File: config.mk
export PLATFORM = ihp-sg13g2
export DESIGN_NAME = brick_field_flat
export DESIGN_NICKNAME = d
export VERILOG_FILES = /design/src/rtl/brick_field_if.sv /design/src/rtl/brick_field.sv /design/src/flat_wrapper.sv
export SDC_FILE = /design/constraint.sdc
export NUM_CORES = 1
export LEC_CHECK = 0
export BUFFER_PORTS_ARGS = -buffer_cell sg13g2_buf_4
export CAP_MARGIN = 40
export CORE_MARGIN = 22
export CORE_UTILIZATION = 59
export DETAILED_ROUTE_END_ITERATION = 10
export GPL_TIMING_DRIVEN = 0
export PLACE_DENSITY = 0.8
export SETUP_SLACK_MARGIN = 0.5
export SKIP_CTS_REPAIR_TIMING = 1
export SYNTH_ARGS = -nofsm -noshare
export SYNTH_HDL_FRONTEND = slang
export SYNTH_SLANG_ARGS = --single-unit
export TNS_END_PERCENT = 30
File: constraint.sdc
create_clock -name CLOCK_50 -period 2.05 [get_ports CLOCK_50]
set_clock_uncertainty 0.2 [all_clocks]
set_input_delay 0.1025 -clock CLOCK_50 [delete_from_list [all_inputs] [get_ports CLOCK_50]]
set_output_delay 0.1025 -clock CLOCK_50 [all_outputs]
set_load 0.1 [all_outputs]
File: src/rtl/brick_field_if.sv
// Request/response and pixel-stream bundle between the game FSM, the brick
// engine and the pixel mux. N is the brick count and sets the index/count widths.
interface brick_field_if #(
    parameter int N = 10
);
    localparam int IW = (N > 1) ? $clog2(N) : 1;
    localparam int CW = $clog2(N + 1);

    logic          init;
    logic          step;
    logic [7:0]    ball_x;
    logic [7:0]    ball_y;
    logic          busy;
    logic          done;
    logic          hit;
    logic [IW-1:0] hit_index;
    logic [CW-1:0] bricks_left;
    logic          plot;
    logic [7:0]    x;
    logic [7:0]    y;
    logic [2:0]    colour;

    modport master (
        output init, step, ball_x, ball_y,
        input  busy, done, hit, hit_index, bricks_left, plot, x, y, colour
    );

    modport slave (
        input  init, step, ball_x, ball_y,
        output busy, done, hit, hit_index, bricks_left, plot, x, y, colour
    );
endinterface

File: src/rtl/brick_field.sv
// Brick-array engine: keeps the alive map, scans one brick per cycle for a
// ball collision and streams registered pixel writes to draw or erase bricks.
module brick_field #(
    parameter int         ROWS         = 2,
    parameter int         COLS         = 5,
    parameter int         BRICK_W      = 8,
    parameter int         BRICK_H      = 2,
    parameter int         X0           = 15,
    parameter int         Y0           = 30,
    parameter int         PITCH_X      = 30,
    parameter int         PITCH_Y      = 6,
    parameter logic [2:0] BRICK_COLOUR = 3'b010
) (
    input logic          CLOCK_50,
    input logic          reset,
    brick_field_if.slave bus
);
    localparam int N  = ROWS * COLS;
    localparam int IW = (N > 1) ? $clog2(N) : 1;
    localparam int CW = $clog2(N + 1);
    localparam int WH = BRICK_W * BRICK_H;
    localparam int PW = (WH > 1) ? $clog2(WH) : 1;

    typedef enum logic [2:0] {IDLE, DRAW, CHECK, ERASE, DONE} state_t;

    state_t        state_reg, state_next;
    logic [IW-1:0] idx_reg, idx_next;
    logic [PW-1:0] pix_reg, pix_next;
    logic [N-1:0]  alive_reg, alive_next;
    logic [CW-1:0] count_reg, count_next;
    logic          found_reg, found_next;
    logic [IW-1:0] win_reg, win_next;
    logic          hit_reg, hit_next;
    logic [IW-1:0] hit_index_reg, hit_index_next;
    logic [7:0]    ball_x_reg, ball_x_next;
    logic [7:0]    ball_y_reg, ball_y_next;
    logic          plot_reg, plot_next;
    logic [7:0]    x_reg, x_next;
    logic [7:0]    y_reg, y_next;
    logic [2:0]    colour_reg, colour_next;
    logic          load_pix;

    // Brick origins are elaboration-time constants; the rectangle test is
    // evaluated for every brick against the latched ball and the scan picks one.
    logic [7:0]    org_x [N];
    logic [7:0]    org_y [N];
    logic [N-1:0]  in_rect;

    for (genvar gi = 0; gi < N; gi++) begin : g_brick
        localparam int BX = X0 + (gi % COLS) * PITCH_X;
        localparam int BY = Y0 + (gi / COLS) * PITCH_Y;
        assign org_x[gi]   = 8'(BX);
        assign org_y[gi]   = 8'(BY);
        assign in_rect[gi] = (ball_x_reg >= 8'(BX)) && (ball_x_reg <= 8'(BX + BRICK_W - 1)) &&
                             (ball_y_reg >= 8'(BY)) && (ball_y_reg <= 8'(BY + BRICK_H - 1));
    end

    logic          cand;
    logic          fin_found;
    logic [IW-1:0] fin_win;

    assign cand      = alive_reg[idx_reg] & in_rect[idx_reg];
    assign fin_found = found_reg | cand;
    assign fin_win   = found_reg ? win_reg : idx_reg;

    always_ff @(posedge CLOCK_50) begin
        if (reset) begin
            state_reg     <= IDLE;
            idx_reg       <= '0;
            pix_reg       <= '0;
            alive_reg     <= '0;
            count_reg     <= '0;
            found_reg     <= 1'b0;
            win_reg       <= '0;
            hit_reg       <= 1'b0;
            hit_index_reg <= '0;
            ball_x_reg    <= '0;
            ball_y_reg    <= '0;
            plot_reg      <= 1'b0;
            x_reg         <= '0;
            y_reg         <= '0;
            colour_reg    <= '0;
        end else begin
            state_reg     <= state_next;
            idx_reg       <= idx_next;
            pix_reg       <= pix_next;
            alive_reg     <= alive_next;
            count_reg     <= count_next;
            found_reg     <= found_next;
            win_reg       <= win_next;
            hit_reg       <= hit_next;
            hit_index_reg <= hit_index_next;
            ball_x_reg    <= ball_x_next;
            ball_y_reg    <= ball_y_next;
            plot_reg      <= plot_next;
            x_reg         <= x_next;
            y_reg         <= y_next;
            colour_reg    <= colour_next;
        end
    end

    // idx/pix always name the pixel that the output registers will show next
    // cycle, so the first plot appears the cycle after the request is accepted.
    always_comb begin
        state_next     = state_reg;
        idx_next       = idx_reg;
        pix_next       = pix_reg;
        alive_next     = alive_reg;
        count_next     = count_reg;
        found_next     = found_reg;
        win_next       = win_reg;
        hit_next       = hit_reg;
        hit_index_next = hit_index_reg;
        ball_x_next    = ball_x_reg;
        ball_y_next    = ball_y_reg;
        colour_next    = colour_reg;
        load_pix       = 1'b0;

        case (state_reg)
            IDLE: begin
                if (bus.init) begin
                    alive_next  = '1;
                    count_next  = CW'(N);
                    idx_next    = '0;
                    pix_next    = '0;
                    colour_next = BRICK_COLOUR;
                    hit_next    = 1'b0;
                    load_pix    = 1'b1;
                    state_next  = DRAW;
                end else if (bus.step) begin
                    ball_x_next = bus.ball_x;
                    ball_y_next = bus.ball_y;
                    idx_next    = '0;
                    found_next  = 1'b0;
                    hit_next    = 1'b0;
                    state_next  = CHECK;
                end
            end
            DRAW: begin
                load_pix = 1'b1;
                if (pix_reg == PW'(WH - 1)) begin
                    pix_next = '0;
                    if (idx_reg == IW'(N - 1)) begin
                        load_pix   = 1'b0;
                        hit_next   = 1'b0;
                        state_next = DONE;
                    end else begin
                        idx_next = idx_reg + IW'(1);
                    end
                end else begin
                    pix_next = pix_reg + PW'(1);
                end
            end
            CHECK: begin
                if (cand && !found_reg) begin
                    found_next = 1'b1;
                    win_next   = idx_reg;
                end
                if (idx_reg == IW'(N - 1)) begin
                    if (fin_found) begin
                        alive_next[fin_win] = 1'b0;
                        count_next          = count_reg - CW'(1);
                        hit_index_next      = fin_win;
                        idx_next            = fin_win;
                        pix_next            = '0;
                        colour_next         = 3'b000;
                        load_pix            = 1'b1;
                        state_next          = ERASE;
                    end else begin
                        hit_next   = 1'b0;
                        state_next = DONE;
                    end
                end else begin
                    idx_next = idx_reg + IW'(1);
                end
            end
            ERASE: begin
                if (pix_reg == PW'(WH - 1)) begin
                    hit_next   = 1'b1;
                    state_next = DONE;
                end else begin
                    pix_next = pix_reg + PW'(1);
                    load_pix = 1'b1;
                end
            end
            DONE:    state_next = IDLE;
            default: state_next = IDLE;
        endcase

        plot_next = load_pix;
        x_next    = load_pix ? org_x[idx_next] + 8'(int'(pix_next) % BRICK_W) : x_reg;
        y_next    = load_pix ? org_y[idx_next] + 8'(int'(pix_next) / BRICK_W) : y_reg;
    end

    assign bus.busy        = (state_reg != IDLE);
    assign bus.done        = (state_reg == DONE);
    assign bus.hit         = hit_reg;
    assign bus.hit_index   = hit_index_reg;
    assign bus.bricks_left = count_reg;
    assign bus.plot        = plot_reg;
    assign bus.x           = x_reg;
    assign bus.y           = y_reg;
    assign bus.colour      = colour_reg;
endmodule

File: src/flat_wrapper.sv
// flat-port wrapper written by rule: the top's interface ports become plain ports
module brick_field_flat 
#(
    parameter int         ROWS         = 2,
    parameter int         COLS         = 5,
    parameter int         BRICK_W      = 8,
    parameter int         BRICK_H      = 2,
    parameter int         X0           = 15,
    parameter int         Y0           = 30,
    parameter int         PITCH_X      = 30,
    parameter int         PITCH_Y      = 6,
    parameter logic [2:0] BRICK_COLOUR = 3'b010
)
  (CLOCK_50, reset, bus_init, bus_step, bus_ball_x, bus_ball_y, bus_busy, bus_done, bus_hit, bus_hit_index, bus_bricks_left, bus_plot, bus_x, bus_y, bus_colour);
  brick_field_if #(.N((ROWS * COLS))) bus_i ();
  input logic CLOCK_50;
  input logic reset;
  input wire logic [$bits(bus_i.init)-1:0] bus_init;
  input wire logic [$bits(bus_i.step)-1:0] bus_step;
  input wire logic [$bits(bus_i.ball_x)-1:0] bus_ball_x;
  input wire logic [$bits(bus_i.ball_y)-1:0] bus_ball_y;
  output wire logic [$bits(bus_i.busy)-1:0] bus_busy;
  output wire logic [$bits(bus_i.done)-1:0] bus_done;
  output wire logic [$bits(bus_i.hit)-1:0] bus_hit;
  output wire logic [$bits(bus_i.hit_index)-1:0] bus_hit_index;
  output wire logic [$bits(bus_i.bricks_left)-1:0] bus_bricks_left;
  output wire logic [$bits(bus_i.plot)-1:0] bus_plot;
  output wire logic [$bits(bus_i.x)-1:0] bus_x;
  output wire logic [$bits(bus_i.y)-1:0] bus_y;
  output wire logic [$bits(bus_i.colour)-1:0] bus_colour;
  assign bus_i.init = bus_init;
  assign bus_i.step = bus_step;
  assign bus_i.ball_x = bus_ball_x;
  assign bus_i.ball_y = bus_ball_y;
  assign bus_busy = bus_i.busy;
  assign bus_done = bus_i.done;
  assign bus_hit = bus_i.hit;
  assign bus_hit_index = bus_i.hit_index;
  assign bus_bricks_left = bus_i.bricks_left;
  assign bus_plot = bus_i.plot;
  assign bus_x = bus_i.x;
  assign bus_y = bus_i.y;
  assign bus_colour = bus_i.colour;
  brick_field #(.ROWS(ROWS), .COLS(COLS), .BRICK_W(BRICK_W), .BRICK_H(BRICK_H), .X0(X0), .Y0(Y0), .PITCH_X(PITCH_X), .PITCH_Y(PITCH_Y), .BRICK_COLOUR(BRICK_COLOUR)) u_core (.CLOCK_50(CLOCK_50), .reset(reset), .bus(bus_i));
endmodule
Word level (Yosys, flattened, before mapping)
Memories as Yosys holds them, arrays and structs flattened. Cells that the tools add are included.

Reductions and logical operators: 39. Bitwise logic cells: 6. $add $sub $neg: 5. Muxes and demuxes: 62. Eq/ne operators: 17. Order comparisons: 18.

Operators with widths (number): 4-bit 2-to-1 mux (15); 8-bit 2-to-1 mux (4); 10-bit 2-to-1 mux (3); 3-bit 2-to-1 mux (10); 1-bit logical AND (27); 10-bit case mux with 2 select lines (1); 1-bit 2-to-1 mux (18); 8-bit by 6-bit greater-or-equal comparator with 1-bit output, second input constant (2); 8-bit by 7-bit greater-or-equal comparator with 1-bit output, second input constant (2); 8-bit by 5-bit <= comparator with 1-bit output, second input constant (2); 8-bit by 6-bit <= comparator with 1-bit output, second input constant (2); 8-bit by 7-bit <= comparator with 1-bit output, second input constant (2); 4-bit case mux with 4 select lines (1); 2-bit by 1-bit inequality test with 1-bit output, second input constant (6); 3-bit case mux with 4 select lines (1); 4-bit case mux with 3 select lines (1); 10-bit bitwise AND (1); 4-bit by 5-bit < comparator with 1-bit output, second input constant (2); 10-bit inverter (1); 4-bit by 1-bit adder with 4-bit output, second input constant (2); 8-bit by 1-bit adder with 8-bit output (1); 8-bit by 3-bit adder with 8-bit output (1); 1-bit binary-select mux with 4-bit select (2); 4-bit == test, second input constant (2); 31 further kinds (38).

Memories kept: 2. Bits in read-only memories: 256. Flip-flop bits (word level): 71. Input port bits: 20. Output and inout bits: 31. Word-level logic and storage cells: 164.

Memory list: (no name shown) (depth 16, width 8, read ports 1, clocked after Yosys merged registers in 0, wr ports 0, line brick_field.sv:191) `x_next = load_pix ? org_x[idx_next] + 8'(int'(pix_next) % BRICK_W) : x_reg;`; (no name shown) (depth 16, width 8, read ports 1, clocked after Yosys merged registers in 0, wr ports 0, line brick_field.sv:192) `y_next = load_pix ? org_y[idx_next] + 8'(int'(pix_next) / BRICK_W) : y_reg;`.

Depth between registers and ports, before layout
Gate-level depths: netlist (run 1).

Word-level depth: 16. Depth in mapped cells: 12.

Worst setup path before layout (run 1)
Ideal clock, no wire load.

Path kind: flip-flop to flip-flop. Start point: register u_core.state_reg[2]. End point: register u_core.ball_x_reg[7]. Slack: 0.160 ns. Buffers on the path: 2. Cell stages (with the launch flop): 8. Clock period less this slack: 1.890 ns. Arrival time: 1.564 ns. Setup time: 0.126 ns. Cells stage by stage: dfrbpq_1 > buf_2 > nor3_1 > inv_1 > nor3_1 > buf_1 > nand2_1 > a21oi_1.

Cells in the longest elaborated chain, start to end: 2.

RTL lines: start, declared (line brick_field.sv:26) `state_t state_reg, state_next;`; start signal, assigned (line brick_field.sv:84) `state_reg <= state_next;`; 3-bit zero test (line brick_field.sv:119) `case (state_reg)`; 3-bit AND reduction (no source line); end signal, assigned (line brick_field.sv:93) `ball_x_reg <= ball_x_next;`; end, declared (line brick_field.sv:35) `logic [7:0] ball_x_reg, ball_x_next;`.

No other way between the ends. A chain may end at the register's enable or synchronous reset.

Final worst setup path (run 1)
Start point: register u_core.state_reg[0]. End point: register u_core.x_reg[3] (netlist: u_core.bus.x[3]).

Cells in the longest elaborated chain, start to end: 7.

RTL lines: 3-bit by 2-bit == test with 1-bit output, or another cell as far along (line brick_field.sv:119); 4-bit case mux with 3 select lines (line brick_field.sv:119); 4-bit inverter with 5-bit output (implied by the code) (line brick_field.sv:191); memory read 16 x 8 bit; 8-bit 2-to-1 mux (implied by the code) (2 in a row) (line brick_field.sv:191); 8-bit by 3-bit adder with 8-bit output (line brick_field.sv:191); end signal, assigned (line brick_field.sv:96) `x_reg <= x_next;`; end, declared (line brick_field.sv:38) `logic [7:0] x_reg, x_next;`.

Parallel ways exist; a longest one is shown, timed or not. The select of a mux whose other input is x is not followed.

==> results.yml, run 1 <==
run_status:
  outcome: "complete, but fails checks"
  violations: "hold timing, fanout limit, setup timing"
placement:
  gp_congestion: 0.517
  port-buffer-count: 43
  placed_cells: 593
  dp_hpwl_microns: 11300
setup_path:
  crit_chain: "buf_8 -> buf_16 -> nor2b_2 -> buf_8 -> buf_16 -> nand3_1 -> buf_4 -> a22oi_1 -> a221oi_1 -> buf_4 -> buf_1 -> or2_1 -> o21ai_1 -> o21ai_1 -> and2_1 -> a21oi_2"
  critical_path_peak_fanout: 8
  startpoint_type: "register"
  required_ns: 2.06
  worstSetupPathType: "register to register"
  end_kind: "register"
  cpPeakStageDelay_ns: 0.21
  critPathArrivalTime_ns: 2.11
  crit_family: "buffers and inverters"
  slowest_stage: "o21ai_1"
  path_buf_inv: 7
cts:
  h-tree-depth: 4
  cts.path.max_buffers: 2
  tritoncts: "done"
  clock_sinks: 64
  clock_latency_ns: 0.33
  clkSlewWorstSetupHoldPaths_ns: 0.03
  cts_made_buffers: 17
  clockRootBuffer: "buf_4"
yosys:
  syn_area_sq_mm: 0.00692
  synth.top_cell.area_share_pct: 45.3
  synth_flop_cell: "dfrbpq_1"
  yosys.area_share.simple_pct: 27.1
  syn_area_per_cell_sq_um: 15.0
  synth_xor_xnor_area_share_pct: 1.47
  ys_ff_latch: 64
  ys_top_cells_by_count: "64 x dfrbpq_1, 64 x nand2_1, 57 x a21oi_1, 34 x nor2_1, 32 x o21ai_1"
  syn_inst: 462
  yosysUniqueCellTypes: 37
  yosysWarnings: 1
  synth_area_leaders: "dfrbpq_1 45%, a21oi_1 7.5%, nand2_1 6.7%"
  synth_compound_gate_area_share_pct: 15.3
  synth_top_area_cell: "dfrbpq_1"
  ys_seq_area_share_pct: 45.3
  muxShareOfSynthArea_pct: 3.20
  synth_comb_area_leader: "simple AND/OR/NAND/NOR gates"
min_path:
  hp-class: "primary input to register"
grt:
  grt_remaining_overflow: 0
  track_usage_pct: 8.62
  grt_pass1_wl_microns: 23000
  antenna_found_initial: 0
  grt_pass1_vias: 3640
  grt_start_max_net_pins: 17
power_and_ir_drop:
  irDropWorstVdd_mv: 9.00
  p_leak_nw: 179
  powerDensity_mw_per_mm2: 362
cells_and_area:
  drive_gt1_share_pct: 27.7
  stdcell_count: 696
  synthToLayoutAreaGrowth_pct: 48.0
  num-nets-final: 703
  antenna_cells: 0
  finish.utilization_pct: 89.6
  fillCellCount: 329
  largest_register_ffs: 10
timing:
  period_share_pct: 102
  holdWs_ns: -0.00356
  tightest_slew_ns: 0.321
  period_minus_slack_ns: 2.10
  slew_violations: 0
  hold_viol: 3
  setup_ws_ns: -0.0473
  fmax_mhz: 477
  rsz0062_at_grt: "yes"
  drv_fanout: 1
  relSlewSlack_pct: 87.2
  setup_viol: 4
routing:
  wirelength_microns: 18000
  drc: 0
  drt_first_pass_iters: 5
  antenna_left: 0
  viasPerCell: 6.00
  first_iter_violations: 236
  post_drt_wl_per_cell_microns: 25.8
  vias: 4173
floorplan:
  die_area_sq_mm: 0.0232
  rows: 28
  io_pins: 51
  die_y_microns: 152
  tapCellCount: 0
  start_util_pct: 60.6
  die_w_microns: 152
  core_area_sq_mm: 0.0114
run:
  max_cap_viol_count: 0
[cells in the final DEF, fill, tap and decap left out, drive strengths merged, types with 8 or more instances in the layout]
cell / n
a21oi: 58
a22oi: 8
and2: 24
buf: 191
dfrbpq: 64
dlygate4sd3: 17
inv: 15
mux2: 8
nand2: 64
nand2b: 11
nand3: 16
nor2: 34
nor2b: 19
nor3: 16
o21ai: 32
tiehi: 64
[stage by stage]
step / power (mW) / TNS (ns) / cell area (sq um) / worst slack [ns]
CTS: 3.51 / -9.27 / 8730 / -0.466
floorplan: 2.29 / 0 / 7450 / 0.238
global placement: 2.44 / -0.00162 / 8070 / -0.00162
finish: 3.71 / -0.0883 / 10200 / -0.0473
detailed placement: 2.47 / -8.66 / 8230 / -0.447
global route: 3.82 / -1.45 / 10200 / -0.132
[report_power, final]
group          switching (mW)  internal [mW]  total, mW
clock network           0.390          0.670       1.06
logic                   0.481          0.318      0.800
registers              0.0452           1.81       1.85
total                   0.916           2.80       3.71
[path summary, 6_finish.rpt]
check,from,end,slack [ns],cells past startpoint
max,u_core.state_reg[0],u_core.bus.x[3],-0.05,16
min,bus_step,u_core.ball_x_reg[4],-0.004,5
max reg2reg,u_core.state_reg[0],u_core.bus.x[3],-0.05,16
min reg2reg,u_core.ball_y_reg[6],u_core.ball_y_reg[6],0.10,2
[kinds of logic (layout without fill, tap and decap cells)]
family,count (synthesis),in the layout
compound gates,109,109
xor+xnor,7,7
buf+inv,55,223
flops,64,64
mux,10,10
other cells,2,68
simple gates,215,215
[cell type report]
type,count,area [sq um],share of cell area (%)
inverter,15,88.9,0.868
buffer,40,503,4.91
multi-input combinational,341,3570,34.9
timing repair buffer,136,1940,18.9
tie,68,494,4.82
clock buffer,32,501,4.89
sequential,64,3150,30.8
[worst register-to-register path, stage by stage, from the launching register on]
cell and delay [ns]:
dfrbpq_2 0.19, buf_8 0.07, buf_16 0.07, nor2b_2 0.11, buf_8 0.09, buf_16 0.07
nand3_1 0.09, buf_4 0.11, a22oi_1 0.08, a221oi_1 0.10, buf_4 0.12, buf_1 0.10
or2_1 0.13, o21ai_1 0.21, o21ai_1 0.08, and2_1 0.09, a21oi_2 0.07
[metal layers]
| layer | wire length, microns | track usage (%) | part of all wire, % |
|---|---|---|---|
| Metal5 | 12 | 0 | 0.067 |
| Metal3 | 7120 | 13.0 | 40 |
| Metal2 | 9350 | 22.2 | 52 |
| Metal4 | 1480 | 0.511 | 8.3 |
Note: power is estimated with default switching activity, not from simulation.
==> inputs of run 2 (changes only) <==
CORE_UTILIZATION = 45   (was 59)
GPL_TIMING_DRIVEN = default   (was 0)
PLACE_DENSITY = 0.62   (was 0.8)
==> results.yml, run 2 (same netlist as run 1, synthesis figures left out) <==
run_status:
  outcome: "complete, but fails checks"
  violations: "fanout limit"
timing:
  period_minus_slack_ns: 1.93
  hold_viol: 0
  setup_ws_ns: 0.119
  setup_viol: 0
  fmax_mhz: 518
  relSlewSlack_pct: 86.0
  tns_ns: 0
  slew_violations: 0
  period_share_pct: 94.2
  rsz0062_at_grt: "yes"
  tightest_slew_ns: 0.351
  drv_fanout: 1
setup_path:
  critPathArrivalTime_ns: 1.95
  critical_path_peak_fanout: 5
  required_ns: 2.06
  startpoint_type: "register"
  end_kind: "register"
  worstSetupPathType: "register to register"
placement:
  place_ws_ns: 0.0358
  dp_hpwl_microns: 10500
  placed_cells: 596
  port-buffer-count: 45
  gp_congestion: 0.488
cells_and_area:
  register_area_sq_mm: 0.00316
  fillCellCount: 818
  stdcell_count: 670
  drive_gt1_share_pct: 21.0
  layout_common_cells: "71 x buf_1, 64 x tiehi, 63 x nand2_1"
  num-nets-final: 677
  synthToLayoutAreaGrowth_pct: 36.1
  multi_input_comb_area_sq_mm: 0.00339
  antenna_cells: 0
  layout.cells.most_common: "buf_1"
  largest_register_ffs: 10
power_and_ir_drop:
  powerDensity_mw_per_mm2: 374
  irDropWorstVdd_mv: 7.11
  p_int_mw: 2.70
  p_leak_nw: 401
  netSwitchingFraction_pct: 23.4
  pwr-share-comb_pct: 17.9
  seq_power_share_pct: 52.6
  netSwitchingPower_uw: 824
  power_frac_clock_pct: 29.5
cts:
  clock_sinks: 64
  clkSlewWorstSetupHoldPaths_ns: 0.03
  cts.path.max_buffers: 2
  clock_latency_ns: 0.33
  h-tree-depth: 4
  cts_made_buffers: 17
  tritoncts: "done"
  clockRootBuffer: "buf_4"
routing:
  wirelength_microns: 13700
  antenna_left: 0
  route.metal3.wl_microns: 5900
  drt_first_pass_iters: 4
  drc: 0
  first_iter_violations: 180
  wl_metal2_microns: 7440
  viasPerCell: 5.35
  post_drt_wl_per_cell_microns: 20.4
  vias: 3584
  metal4WireLength_microns: 358
grt:
  track_usage_pct: 6.60
  grt_pass1_vias: 3514
  grt_pass1_wl_microns: 21700
  grt_remaining_overflow: 0
  antenna_found_initial: 0
  grt_start_max_net_pins: 17
floorplan:
  start_util_pct: 46.2
  die_area_sq_mm: 0.0282
  die_w_microns: 168
  tapCellCount: 0
  io_pins: 51
  core_area_sq_mm: 0.0150
  rows: 32
  die_y_microns: 168
min_path:
  hp-class: "primary input to register"
run:
  max_cap_viol_count: 0
run 2: per-stage QoR:
stage                     total power, mW  instance area (sq um)  util [%]  hold slack, ns
after floorplan                      2.29                   7450         -         0.00826
final                                3.53                   9420      62.9          0.0214
after global routing                 3.66                   9420      62.9          0.0166
after global placement               2.45                   8170      54.5          0.0547
after CTS                            3.51                   8670      57.9          -0.294
after detailed placement             2.46                   8170      54.5          0.0577
run 2: layout make-up:
| class | count | area share [%] |
|---|---|---|
| clock buffers | 32 | 5.32 |
| repair buffers | 150 | 19.0 |
| flip-flops and latches | 64 | 33.6 |
| inverters | 15 | 0.924 |
| tie cells | 68 | 5.24 |
| multi-input cells | 341 | 36.0 |
run 2: worst paths after layout:
kind                      from                end  slack [ns]  cells past startpoint
max          u_core.pix_reg[2]    u_core.bus.x[3]        0.12                     12
min reg2reg    u_core.bus.y[2]    u_core.bus.y[2]        0.09                      2
max reg2reg  u_core.pix_reg[2]    u_core.bus.x[3]        0.12                     12
min                   bus_init  u_core.idx_reg[0]        0.02                      5
run 2: metal layers:
layer	vias up	share of wire [%]	GRT usage (%)
Metal2	1567	54	16.7
Metal1	1958	-	-
Metal3	59	43	10.4
Metal4	0	2.6	0.0642
Metal5	-	0	0
run 2: worst max-delay path: stages, from the launching register on:
cell and delay (ns):
dfrbpq_2 0.20, and4_1 0.18, nand3_1 0.20, buf_1 0.12
a22oi_1 0.08, a221oi_1 0.09, buf_2 0.13, nor2b_2 0.05
o21ai_1 0.07, buf_2 0.10, a221oi_1 0.19, or3_1 0.15
a21oi_2 0.05
run 2: power groups by stage:
stage	Sequential [mW]	Combinational, mW	Clock, mW
after floorplan	1.99	0.302	0
after global placement	1.86	0.587	0
after detailed placement	1.87	0.591	0
after CTS	1.85	0.593	1.07
after global routing	1.86	0.679	1.12
final	1.85	0.630	1.04
==> inputs of run 3 (changes only) <==
MAX_ROUTING_LAYER = Metal4   (was default)
==> results.yml, run 3 (same netlist as run 1, synthesis figures left out) <==
run_status:
  violations: "fanout limit"
  outcome: "complete, but fails checks"
cells_and_area:
  multi_input_comb_area_sq_mm: 0.00337
  num-nets-final: 678
  synthToLayoutAreaGrowth_pct: 35.4
  fillCellCount: 813
  antenna_cells: 0
  largest_register_ffs: 10
  layout.cells.most_common: "buf_1"
  register_area_sq_mm: 0.00316
  finish.utilization_pct: 62.6
  layout_common_cells: "80 x buf_1, 64 x tiehi, 63 x nand2_1"
  drive_gt1_share_pct: 18.9
power_and_ir_drop:
  power_frac_clock_pct: 29.6
  powerDensity_mw_per_mm2: 376
  irDropWorstVdd_mv: 7.68
  pwr-share-comb_pct: 17.8
  seq_power_share_pct: 52.6
  p_leak_nw: 404
  p_int_mw: 2.70
  netSwitchingPower_uw: 824
  netSwitchingFraction_pct: 23.4
cts:
  clkSlewWorstSetupHoldPaths_ns: 0.03
  tritoncts: "done"
  cts.path.max_buffers: 2
  clock_sinks: 64
  cts_made_buffers: 17
  clock_latency_ns: 0.33
  clockRootBuffer: "buf_4"
  h-tree-depth: 4
timing:
  period_minus_slack_ns: 1.94
  tightest_slew_ns: 0.339
  drv_fanout: 1
  rsz0062_at_grt: "yes"
  fmax_mhz: 516
  setup_viol: 0
  holdWs_ns: 0.0149
  slew_violations: 0
  hold_viol: 0
  relSlewSlack_pct: 86.5
  period_share_pct: 94.6
run:
  max_cap_viol_count: 0
setup_path:
  end_kind: "register"
  cpPeakStageDelay_ns: 0.26
  reg2reg_depth: 9
  crit_top_cell: "a221oi_1"
  cp.depth: 9
  worstSetupPathType: "register to register"
  critical_path_peak_fanout: 6
  required_ns: 2.07
  critPathArrivalTime_ns: 1.96
  slowest_stage: "mux4_1"
  startpoint_type: "register"
  crit_family: "compound AO/OA/AOI/OAI gates"
  path_buf_inv: 1
  crit_chain: "mux4_1 -> a22oi_1 -> a221oi_1 -> buf_2 -> o21ai_1 -> nand2_1 -> a221oi_1 -> or3_1 -> a21oi_2"
  rrSetupSlack_ns: 0.11
routing:
  first_iter_violations: 200
  vias: 3580
  drc: 0
  viasPerCell: 5.34
  drt_first_pass_iters: 4
  wirelength_microns: 13700
  post_drt_wl_per_cell_microns: 20.4
  antenna_left: 0
floorplan:
  io_pins: 51
  core_area_sq_mm: 0.0150
  die_y_microns: 168
  start_util_pct: 46.2
  rows: 32
  tapCellCount: 0
  die_area_sq_mm: 0.0282
  die_w_microns: 168
placement:
  gp_congestion: 0.601
  port-buffer-count: 45
  dp_hpwl_microns: 10500
grt:
  grt_pass1_vias: 3526
  antenna_found_initial: 0
  grt_pass1_wl_microns: 21700
  grt_remaining_overflow: 0
  grt_start_max_net_pins: 17
  track_usage_pct: 9.14
min_path:
  hp-class: "primary input to register"
  hold_depth: 5
==> run 3: cell count changes in the layout (fill, tap and decap cells not counted), moves of 4 or more <==
cell and delta:
a21oi_1 +4, buf_2 -7, buf_1 +9, a21oi_2 -4
==> run 3: power groups by stage <==
stage	sequential (mW)	clock, mW	combinational (mW)
3_5_place_dp	1.87	0	0.591
5_1_grt	1.86	1.12	0.675
6_report	1.85	1.04	0.627
3_3_place_gp	1.86	0	0.587
2_1_floorplan	1.99	0	0.302
4_1_cts	1.85	1.07	0.593
==> run 3: area by class of cell <==
| cell class | count | area share, % |
|---|---|---|
| sequential | 64 | 33.7 |
| multi-input combinational | 341 | 35.9 |
| tie | 68 | 5.27 |
| inverter | 15 | 0.929 |
| clock buffer | 32 | 5.34 |
| timing repair buffer | 151 | 18.8 |
==> run 3: tightest hold or removal path, delay by kind of cell <==
family	cells	cell delay, ns
and+or+nand+nor	2	0.16
AOI/OAI and AO/OA	1	0.07
buffers and inverters	2	0.18
==> run 3: path summary, 6_finish.rpt <==
path                                   startpoint                 to
worst max register to register  u_core.idx_reg[0]    u_core.bus.x[3]
worst min-delay path                     bus_init  u_core.idx_reg[0]
worst max-delay path            u_core.idx_reg[0]    u_core.bus.x[3]
worst min register to register    u_core.bus.y[2]    u_core.bus.y[2]
==> run 3: metrics by stage <==
stage	instances	worst slack (ns)	area (sq um)	total power [mW]	setup TNS (ns)
6_report	671	0.111	9370	3.52	0
5_1_grt	671	-0.0228	9370	3.66	-0.0419
4_1_cts	628	0.0264	8670	3.51	0
3_5_place_dp	596	0.0358	8170	2.46	0
3_3_place_gp	596	0.0636	8170	2.45	0
2_1_floorplan	528	0.238	7450	2.29	0
==> run 3: per-layer routing <==
layer	vias to the layer above	wire length, microns	global-route usage (%)
Metal1	1957	-	-
Metal2	1569	7400	16.4
Metal3	54	5930	10.5
Metal4	0	336	0.0642
Metal5	-	0	-
